[config.mk]
export PLATFORM = asap7
export DESIGN_NAME = zif_pulse_sequencer
export DESIGN_NICKNAME = d
export VERILOG_FILES = /design/src/rtl/zif_pulse_sequencer.sv
export SDC_FILE = /design/constraint.sdc
export NUM_CORES = 1
export LEC_CHECK = 0
export BUFFER_PORTS_ARGS = -buffer_cell BUFx2_ASAP7_75t_R
export CORE_UTILIZATION = 55
export CORNER = BC
export CTS_BUF_LIST = BUFx2_ASAP7_75t_R
export DETAILED_ROUTE_END_ITERATION = 8
export PLACE_DENSITY_LB_ADDON = 0.3
export SLEW_MARGIN = 5
export SYNTH_ARGS = -nofsm -noshare
export SYNTH_HDL_FRONTEND = slang
export SYNTH_SLANG_ARGS = --single-unit
[constraint.sdc]
# times in ps, capacitances in fF
create_clock -name osc -period 280 [get_ports osc]
set_clock_uncertainty 10 [all_clocks]
set_input_delay 28 -clock osc [delete_from_list [all_inputs] [get_ports osc]]
set_output_delay 28 -clock osc [all_outputs]
set_load 2 [all_outputs]
[src/rtl/zif_pulse_sequencer.sv]
// Sequences one timed PGM pulse on the ZIF socket per start command (osc domain).
// Optional: define ZIF_PULSE_AUTOINC_EN to post-increment zif_addr at the end of each sequence.
module zif_pulse_sequencer #(
    parameter int unsigned CNT_WIDTH   = 16,
    parameter int unsigned HOLD_CYCLES = 4,
    parameter logic [15:0] PULSE_RESET = 16'd240,
    parameter logic [7:0]  SETUP_RESET = 8'd12
) (
    input  logic        osc,
    input  logic        rst,
    input  logic        cmd_valid,
    input  logic [7:0]  cmd_addr,
    input  logic [7:0]  cmd_data,
    output logic [15:0] zif_addr,
    output logic [7:0]  zif_data,
    output logic        zif_data_oe,
    output logic        pgm_n,
    output logic        busy,
    output logic        done,
    output logic [7:0]  status
);

    typedef enum logic [2:0] {StIdle, StSetup, StPulse, StHold, StDone} state_e;

    state_e               state_q, state_d;
    logic [CNT_WIDTH-1:0] cnt_q, cnt_d;
    logic [15:0]          addr_q, addr_d;
    logic [7:0]           data_q, data_d;
    logic [7:0]           setup_q, setup_d;
    logic [15:0]          pulse_q, pulse_d;
    logic                 overrun_q, overrun_d;
    logic                 done_flag_q, done_flag_d;
    logic                 busy_q, busy_d;
    logic                 oe_q, oe_d;
    logic                 pgm_n_q, pgm_n_d;
    logic                 done_q, done_d;

    logic                 in_seq;
    logic                 wr_cfg;
    logic                 wr_ctrl;
    logic                 start_req;
    logic                 clr_req;
    logic                 start_ok;
    logic                 cnt_zero;
    logic [CNT_WIDTH-1:0] setup_load;
    logic [CNT_WIDTH-1:0] pulse_load;
    logic [CNT_WIDTH-1:0] hold_load;

    assign in_seq    = (state_q == StSetup) || (state_q == StPulse) || (state_q == StHold);
    assign wr_cfg    = cmd_valid && (cmd_addr >= 8'h10) && (cmd_addr <= 8'h15);
    assign wr_ctrl   = cmd_valid && (cmd_addr == 8'h16);
    assign start_req = wr_ctrl && cmd_data[0];
    assign clr_req   = wr_ctrl && cmd_data[1];
    // DONE counts as not busy, so a start there chains straight into SETUP.
    assign start_ok  = start_req && !in_seq;
    assign cnt_zero  = (cnt_q == '0);

    // A programmed length of 0 behaves as 1 rather than wrapping.
    assign setup_load = (setup_q == 8'd0)  ? '0 : CNT_WIDTH'(setup_q - 8'd1);
    assign pulse_load = (pulse_q == 16'd0) ? '0 : CNT_WIDTH'(pulse_q - 16'd1);
    assign hold_load  = CNT_WIDTH'(HOLD_CYCLES - 1);

    always_ff @(posedge osc) begin
        if (rst) begin
            state_q <= StIdle;
            cnt_q   <= '0;
        end else begin
            state_q <= state_d;
            cnt_q   <= cnt_d;
        end
    end

    always_comb begin
        state_d = state_q;
        cnt_d   = cnt_q;
        case (state_q)
            StIdle: begin
                if (start_ok) begin
                    state_d = StSetup;
                    cnt_d   = setup_load;
                end
            end
            StSetup: begin
                if (cnt_zero) begin
                    state_d = StPulse;
                    cnt_d   = pulse_load;
                end else begin
                    cnt_d = cnt_q - CNT_WIDTH'(1);
                end
            end
            StPulse: begin
                if (cnt_zero) begin
                    state_d = StHold;
                    cnt_d   = hold_load;
                end else begin
                    cnt_d = cnt_q - CNT_WIDTH'(1);
                end
            end
            StHold: begin
                if (cnt_zero) begin
                    state_d = StDone;
                end else begin
                    cnt_d = cnt_q - CNT_WIDTH'(1);
                end
            end
            StDone: begin
                if (start_ok) begin
                    state_d = StSetup;
                    cnt_d   = setup_load;
                end else begin
                    state_d = StIdle;
                end
            end
            default: state_d = StIdle;
        endcase

        // Pin outputs are registered from the next state so pgm_n cannot glitch.
        busy_d  = (state_d == StSetup) || (state_d == StPulse) || (state_d == StHold);
        oe_d    = busy_d;
        pgm_n_d = (state_d != StPulse);
        done_d  = (state_d == StDone);
    end

    always_comb begin
        addr_d      = addr_q;
        data_d      = data_q;
        setup_d     = setup_q;
        pulse_d     = pulse_q;
        overrun_d   = overrun_q;
        done_flag_d = done_flag_q;

`ifdef ZIF_PULSE_AUTOINC_EN
        if (state_q == StDone) begin
            addr_d = addr_q + 16'd1;
        end
`endif

        if (wr_cfg && !in_seq) begin
            case (cmd_addr)
                8'h10:   data_d        = cmd_data;
                8'h11:   addr_d[7:0]   = cmd_data;
                8'h12:   addr_d[15:8]  = cmd_data;
                8'h13:   setup_d       = cmd_data;
                8'h14:   pulse_d[7:0]  = cmd_data;
                8'h15:   pulse_d[15:8] = cmd_data;
                default: ;
            endcase
        end

        if (clr_req) begin
            overrun_d   = 1'b0;
            done_flag_d = 1'b0;
        end
        if (in_seq && (wr_cfg || start_req)) begin
            overrun_d = 1'b1;
        end
        if (state_q == StDone) begin
            done_flag_d = 1'b1;
        end
    end

    always_ff @(posedge osc) begin
        if (rst) begin
            addr_q      <= 16'h0000;
            data_q      <= 8'h00;
            setup_q     <= SETUP_RESET;
            pulse_q     <= PULSE_RESET;
            overrun_q   <= 1'b0;
            done_flag_q <= 1'b0;
            busy_q      <= 1'b0;
            oe_q        <= 1'b0;
            pgm_n_q     <= 1'b1;
            done_q      <= 1'b0;
        end else begin
            addr_q      <= addr_d;
            data_q      <= data_d;
            setup_q     <= setup_d;
            pulse_q     <= pulse_d;
            overrun_q   <= overrun_d;
            done_flag_q <= done_flag_d;
            busy_q      <= busy_d;
            oe_q        <= oe_d;
            pgm_n_q     <= pgm_n_d;
            done_q      <= done_d;
        end
    end

    assign zif_addr    = addr_q;
    assign zif_data    = data_q;
    assign zif_data_oe = oe_q;
    assign pgm_n       = pgm_n_q;
    assign busy        = busy_q;
    assign done        = done_q;
    assign status      = {5'b00000, overrun_q, done_flag_q, busy_q};

endmodule
== Word-level counts from Yosys, hierarchy flattened ==
Index checks and enable logic that the tools add are counted.

* Register bits after elaboration: 72
* Bits of input ports: 19
* Output and inout bits: 36

* Add/sub/neg operators: 3
* Magnitude comparators: 2
* Equal/unequal tests: 18
* Mux-type cells: 16
* Reduce and logical (&&, ||, !) cells: 29

{| class="wikitable"
|+ Operator list
! cell !! number
|-
| 16-bit 2-to-1 mux || 6
|-
| 16-bit case mux with 4 select lines || 1
|-
| 8-bit by 5-bit equality test with 1-bit output, second input constant || 7
|-
| 16-bit zero test || 2
|-
| 16-bit by 1-bit subtractor with 16-bit output, second input constant || 2
|-
| 3-bit case mux with 5 select lines || 1
|-
| 3-bit by 2-bit equality test with 1-bit output, second input constant || 4
|-
| 3-bit 2-to-1 mux || 4
|-
| 2-bit AND reduction || 6
|-
| 8-bit by 1-bit subtractor with 9-bit output, second input constant || 1
|-
| 8-bit by 5-bit >= comparator with 1-bit output, second input constant || 1
|-
| 8-bit by 5-bit <= comparator with 1-bit output, second input constant || 1
|-
| 1-bit logical AND || 8
|-
| 8-bit zero test || 1
|-
| 3-bit by 1-bit equality test with 1-bit output, second input constant || 2
|-
| 3-bit equality test, second input constant || 2
|-
| 1-bit logical OR || 5
|-
| 1-bit 2-to-1 mux || 4
|-
| 2-bit nonzero test || 2
|-
| 4-bit nonzero test || 1
|-
| 3-bit zero test || 1
|-
| 3-bit by 2-bit != test with 1-bit output, second input constant || 1
|-
| 3-bit AND reduction || 1
|-
| 2-bit by 1-bit != test with 1-bit output, second input constant || 1
|-
| 3 further kinds || 3
|}

== Depth between registers and ports, before layout ==
Gate-level depths: netlist of the first run.

* Depth in word-level cells: 10
* Depth in mapped cells: 9

== Worst setup path before layout of the first run ==
No wires, ideal clock.

* Path type: flip-flop to flip-flop
* Start: register cnt_q[3]
* End: register cnt_q[7]
* Setup time: 10.1 ps
* Arrival time: 227.9 ps
* Required time: 259.9 ps
* Path slack: 32.0 ps
* Stages on the path, launching flop included: 9
* Buffers on the path: 2
* Cells stage by stage: DFFHQNx1 AND5x2 AND4x2 AND4x1 OR3x1 BUFx6f BUFx4f NAND2x1 OA211x2

* Word-level cells in the longest chain between the ends: 3
* Elaborated cells between the ends (all ways): 8
* Classes of those cells: add/sub: 1; eq/ne: 1; mux: 4; reduce/logical: 2

{| class="wikitable"
|+ Ends and longest elaborated chain
! element !! RTL line !! source
|-
| start, declared || 26 || <nowiki>logic [CNT_WIDTH-1:0] cnt_q, cnt_d;</nowiki>
|-
| start signal, assigned || 69 || <nowiki>cnt_q <= cnt_d;</nowiki>
|-
| 16-bit by 1-bit subtractor with 16-bit output / 16-bit zero test (equally long branches) || n/a ||
|-
| 16-bit 2-to-1 mux (tied with other cells) || 84 || <nowiki>if (cnt_zero) begin</nowiki>
|-
| 16-bit case mux with 4 select lines / 3-bit AND reduction (equally long branches) || n/a ||
|}

Parallel ways exist; a longest one is shown, timed or not. The select of a mux whose other input is x is not followed.
A chain may end at the register's enable or synchronous reset.

== Final worst setup path of the first run ==
* Start: register cnt_q[3]
* End: register cnt_q[13]

Same word-level chain as after synthesis.

==> impl_metrics.ini, run 1 <==
[timing]
tns_ps = 0
max-slew-margin-rel = 0.685
rsz0062_at_grt = no
final_hold_viol_count = 0
min_period_ps = 259
post-route-period-util = 0.925
fmax_mhz = 3860
holdWs_ps = 4.75
tightest_slew_ps = 101
setup_viol = 0
drv_slew = 0

[logic_synthesis]
ys_warn_count = 1
ys_types = 36
synthCells = 446
syn_area_um2 = 56.9
syn_avg_cell_area_um2 = 0.128
ys_seq_area_frac = 0.364
synth.area.top_cells = DFFHQNx1 36%, OA211x2 10%, NAND2x1 10%
synth_top_area_frac = 0.364
synth_seq_cells = 71
yosys.area.top_type = DFFHQNx1

[layout]
diodes = 0
layout-drive-gt1-share = 0.390
final_cell_mix = 71 x DFFHQNx1, 67 x BUFx2, 66 x NAND2x1, 51 x OA211x2, 47 x INVx1
final_common_cell = DFFHQNx1
area_growth_pct = 9.66
final.fill_count = 514
finalNetCount = 509

[clock_tree]
cts.path.max_buffers = 2
clk_pin_slew_ps = 29
clkSinkCount = 71
clk_latency_ps = 48
cts-hold-fix-buffers = 9
numCtsBuffers = 9
h-tree-depth = 3
cts_tree = done
post-cts-setup-buffer-count = 0
post_cts_resized = 0
cts_root_buf = BUFx2

[floorplanning]
fp.dieH_um = 12.2
io_pins = 55
start_util = 0.564
die_area_um2 = 148
die_x_um = 12.2
num_rows = 37
core_area_um2 = 101

[critical_path]
required_ps = 309
cp.arrival_ps = 288
timing.rr.end = cnt_q[13]$_SDFFE_PP0P_
critPathCaptureType = flop
worstSetupPathType = flop to flop
startpoint_type = flop
endpoint = cnt_q[13]$_SDFFE_PP0P_
rrSetupSlack_ps = 21
r2r_cells = 6
startpoint = cnt_q[3]$_SDFFE_PP0P_
crit_fanout = 13
r2r_start = cnt_q[3]$_SDFFE_PP0P_

[power]
leakage_nw = 41.9
p_per_area_mw_per_mm2 = 10200
ir_drop_mv = 3.50

[placed_design]
place.gp.congestion = 0.550
portBuffers = 49
dpl.hpwl_um = 741

[grt]
use_m3 = 0.170
globalRoutem2Util = 0.207
grt.total_usage = 0.0890
use_m4 = 0.0310
grt_pass1_vias = 3683
grt-ovfl-total = 0
grt_most_used_layer = M2
grt_pass1_wl_um = 1730
grt_max_degree = 42

[detailed_routing]
drc = 0
ant_nets = 0
vias = 4026
routed_via_density = 7.08
first_pass_iters = 4
drt-total-wl_um = 1060
wire_per_inst_um = 1.86
detail_route.iter0.violations = 180

[worst_hold_path]
worstHoldPathType = input pin to flop

[run_status]
status = finished clean

[run]
maxCapViolations = 0
[layer usage]
layer  wire length (um)  part of all wire  vias up
M7                    0                 0        -
M6                    0                 0        0
M5                   31             0.029        0
M4                  100             0.094       35
M3                  519              0.49      232
M2                  408              0.38     2138
M1                    -                 -     1621
[metrics by stage]
| step | total power, mW | utilization | setup slack, ps | area, um^2 | cells |
|---|---|---|---|---|---|
| 2_1_floorplan | 0.421 | - | 32.0 | 57.1 | 450 |
| 3_3_place_gp | 0.433 | 0.600 | 25.5 | 60.5 | 544 |
| 3_5_place_dp | 0.433 | 0.600 | 22.8 | 60.5 | 544 |
| 4_1_cts | 0.637 | 0.619 | 22.1 | 62.4 | 569 |
| 5_1_grt | 0.652 | 0.619 | 13.3 | 62.4 | 569 |
| 6_report | 0.636 | 0.619 | 21.1 | 62.4 | 569 |
[logic make-up (layout without fill, tap and decap cells)]
kind of cell | Yosys count | in the layout | synth area share
and+or+nand+nor | 154 | 154 | 0.252
AOI/OAI and AO/OA | 111 | 111 | 0.222
buffers and inverters | 83 | 128 | 0.0886
DFF | 71 | 71 | 0.364
xor gates and xnor gates | 26 | 26 | 0.0733
other | 1 | 5 | 0.000769
[synthesized netlist by cell type]
| cell type | number |
|---|---|
| AO21x1 | 21 |
| INVx1 | 47 |
| AND4x2 | 1 |
| BUFx3 | 4 |
| DFFHQNx1 | 71 |
| AND5x2 | 1 |
| AOI21x1 | 8 |
| AO221x1 | 5 |
| AND3x1 | 19 |
| XOR2x2 | 2 |
| OR4x1 | 1 |
| OA21x2 | 7 |
| BUFx2 | 29 |
| BUFx6f | 1 |
| OA211x2 | 51 |
| NOR3x1 | 1 |
| NOR2x2 | 1 |
| TIELOx1 | 1 |
| AND4x1 | 11 |
| NOR2x1 | 7 |
| AND2x2 | 14 |
| NAND2x1 | 66 |
| NAND3x1 | 1 |
| OR2x2 | 10 |
| OR5x1 | 3 |
| AOI211x1 | 3 |
| AOI22x1 | 1 |
| AO21x2 | 1 |
| AO22x1 | 4 |
| OR3x1 | 13 |
| OAI21x1 | 3 |
| XNOR2x2 | 24 |
| AO32x1 | 7 |
| AND5x1 | 5 |
| BUFx4f | 1 |
| BUFx12f | 1 |
[worst min path at each step]
stage                                      start                  endpoint  slack, ps  depth (start not counted)
after floorplan                              rst    zif_data_oe$_SDFF_PP0_         16                          1
after global placement    cnt_q[11]$_SDFFE_PP0P_    cnt_q[11]$_SDFFE_PP0P_         37                          1
after detailed placement  cnt_q[11]$_SDFFE_PP0P_    cnt_q[11]$_SDFFE_PP0P_         38                          1
after CTS                                    rst     state_q[0]$_SDFF_PP0_          4                          3
after global routing                 cmd_data[5]  pulse_q[13]$_SDFFE_PP0P_          3                          3
final                                        rst     state_q[0]$_SDFF_PP0_          5                          3
[sequential cells by signal, summed over array words and instances, names as in the netlist]
register,count
state_q,3
pulse_q,16
pgm_n,1
zif_data_oe,1
done_flag_q,1
zif_addr,16
cnt_q,16
overrun_q,1
setup_q,8
zif_data,8
[power breakdown]
group / internal [mW] / switching (mW) / total (mW) / leakage [nW]
sequential: 0.381 / 0.00101 / 0.382 / 11.4
clock: 0.0597 / 0.155 / 0.215 / 0.832
combinational: 0.0160 / 0.0231 / 0.0391 / 29.6
total: 0.457 / 0.180 / 0.636 / 41.9
[area by class of cell]
type / instances / area, um^2 / area share
sequential: 71 / 20.7 / 0.332
multi-input combinational: 291 / 31.1 / 0.499
tie: 5 / 0.219 / 0.00350
clock inverter: 7 / 0.598 / 0.00958
inverter: 47 / 2.06 / 0.0329
tap: 74 / 2.16 / 0.0346
timing repair buffer: 65 / 4.90 / 0.0785
clock buffer: 9 / 0.656 / 0.0105
[worst max-delay path: stages, from the launching register on]
cell and delay (ps):
DFFHQNx1 54, AND5x2 42, AND4x2 38, NAND2x1 18, NOR3x1 34, AO221x1 33, AND3x1 18
No activity file was read; power rests on OpenSTA's default activity.
==> inputs of run 2 (changes only) <==
==> constraint.sdc (replaced) <==
# times in ps, capacitances in fF
create_clock -name osc -period 267 [get_ports osc]
set_clock_uncertainty 10 [all_clocks]
set_input_delay 26.7 -clock osc [delete_from_list [all_inputs] [get_ports osc]]
set_output_delay 26.7 -clock osc [all_outputs]
set_load 2 [all_outputs]
==> run 2 against run 1 <==
Compared with the run above: combinational power increased by 5.4%; final cell count increased by 2.3%; register-to-register slack got worse by 8 ps; setup slack got worse by 8.0 ps; routed wire length increased by 1.7%; clock-buffer cell count increased by 1; critical path depth increased by 1; die area unchanged; critical path type unchanged.
==> impl_metrics.ini, run 2 (same netlist as run 1, synthesis figures left out) <==
[critical_path]
timing.rr.end = cnt_q[8]$_SDFFE_PP0P_
cp.arrival_ps = 283
critPathCaptureType = flop
endpoint = cnt_q[8]$_SDFFE_PP0P_
crit_fanout = 28
worstSetupPathType = flop to flop
startpoint = cnt_q[3]$_SDFFE_PP0P_
required_ps = 296
r2r_cells = 7
r2r_start = cnt_q[3]$_SDFFE_PP0P_
startpoint_type = flop
cpMaxStageDelayCell = DFFHQNx1
crit_chain = AND5x2, AND4x2, AND4x1, OR3x1, BUFx6f, AO221x1, AND3x1
rrSetupSlack_ps = 13
cpPeakStageDelay_ps = 44

[floorplanning]
core_area_um2 = 101
num_rows = 37
fp.dieH_um = 12.2
io_pins = 55
die_area_um2 = 148
start_util = 0.564
die_x_um = 12.2

[grt]
grt_pass1_wl_um = 1740
grt_max_degree = 43
grt-ovfl-total = 0
grt_pass1_vias = 3857
grt.total_usage = 0.0887

[clock_tree]
numCtsBuffers = 9
post_cts_resized = 0
clk_pin_slew_ps = 29
h-tree-depth = 3
clkSinkCount = 71
cts.path.max_buffers = 2
cts_tree = done
clk_latency_ps = 48
cts_root_buf = BUFx2

[layout]
finalNetCount = 522
layout-drive-gt1-share = 0.406
final_cell_area_um2 = 63.5
final_common_cell = DFFHQNx1
diodes = 0
final_cell_mix = 71 x DFFHQNx1, 68 x BUFx2, 66 x NAND2x1, 51 x OA211x2, 47 x INVx1
area_growth_pct = 11.5

[worst_hold_path]
worstHoldStart = cmd_data[6]
worstHoldPathType = input pin to flop

[run]
maxCapViolations = 0

[run_status]
status = finished clean

[placed_design]
place.gp.congestion = 0.562
portBuffers = 49
dp_slack_ps = 20.9
dpl.hpwl_um = 767
place_area_um2 = 61.6

[detailed_routing]
drc = 0
routed_via_density = 7.06
wire_per_inst_um = 1.85
first_pass_iters = 4
detail_route.iter0.violations = 119
wl_m2_um = 408
vias = 4110
drt-total-wl_um = 1080
m3WireLength_um = 526
ant_nets = 0
wl_m4_um = 111
top_layer_used = M5

[timing]
post-route-period-util = 0.951
tightest_slew_ps = 68.3
setup_viol = 0
max-slew-margin-rel = 0.787
setup_ws_ps = 13.1
fmax_mhz = 3940
drv_slew = 0
tns_ps = 0
rsz0062_at_grt = no
min_period_ps = 254
final_hold_viol_count = 0

[power]
leakage_nw = 43.7
p_per_area_mw_per_mm2 = 10300
ir_drop_mv = 3.24
[run 2: layer usage]
metal  up-vias  GRT usage
M4          37     0.0323
M5           0     0.0296
M2        2189      0.195
M6           0          0
M7           -          0
M1        1647          -
M3         237      0.178
[run 2: where the power goes]
group          switching [mW]  internal (mW)
sequential           0.000942          0.399
clock                   0.151         0.0611
combinational          0.0242         0.0170
total                   0.176          0.477
[run 2: timing repair]
| action | 4_1_cts | 5_1_grt |
|---|---|---|
| setup buffers | 0 | 0 |
| hold buffers | 9 | 0 |
| endpoints found under the hold margin | 49 | 0 |
[run 2: worst max-delay path: cells and delay by family, from the launching register on]
family,cells,cell delay (ps)
AOI/OAI and AO/OA,1,23
buffers and inverters,1,20
DFF,1,44
and+or+nand+nor,5,135
[run 2: layout make-up]
cell class / instances / area, um^2
clock buffers: 10 / 0.729
clock inverters: 6 / 0.437
fillers: 520 / 37.4
inverters: 47 / 2.06
multi-input cells: 291 / 31.1
flip-flops and latches: 71 / 20.7
well taps: 74 / 2.16
tie cells: 5 / 0.219
repair buffers: 78 / 6.04
[run 2: per-stage QoR]
step                hold WS (ps)  utilization  instances  power [mW]
floorplan                   14.8            -        450       0.442
global placement            37.7        0.611        557       0.454
detailed placement          37.9        0.611        557       0.455
CTS                         3.98        0.629        582       0.654
global route                2.66        0.629        582       0.668
finish                      5.08        0.629        582       0.653
[run 2: how the worst min path moves through the flow]
stage / slack (ps) / end / cells after the start
2_1_floorplan: 15 / zif_data_oe$_SDFF_PP0_ / 1
3_3_place_gp: 38 / cnt_q[11]$_SDFFE_PP0P_ / 1
3_5_place_dp: 38 / cnt_q[11]$_SDFFE_PP0P_ / 1
4_1_cts: 4 / state_q[0]$_SDFF_PP0_ / 3
5_1_grt: 3 / zif_data[6]$_SDFFE_PP0P_ / 3
6_report: 5 / zif_data[6]$_SDFFE_PP0P_ / 3
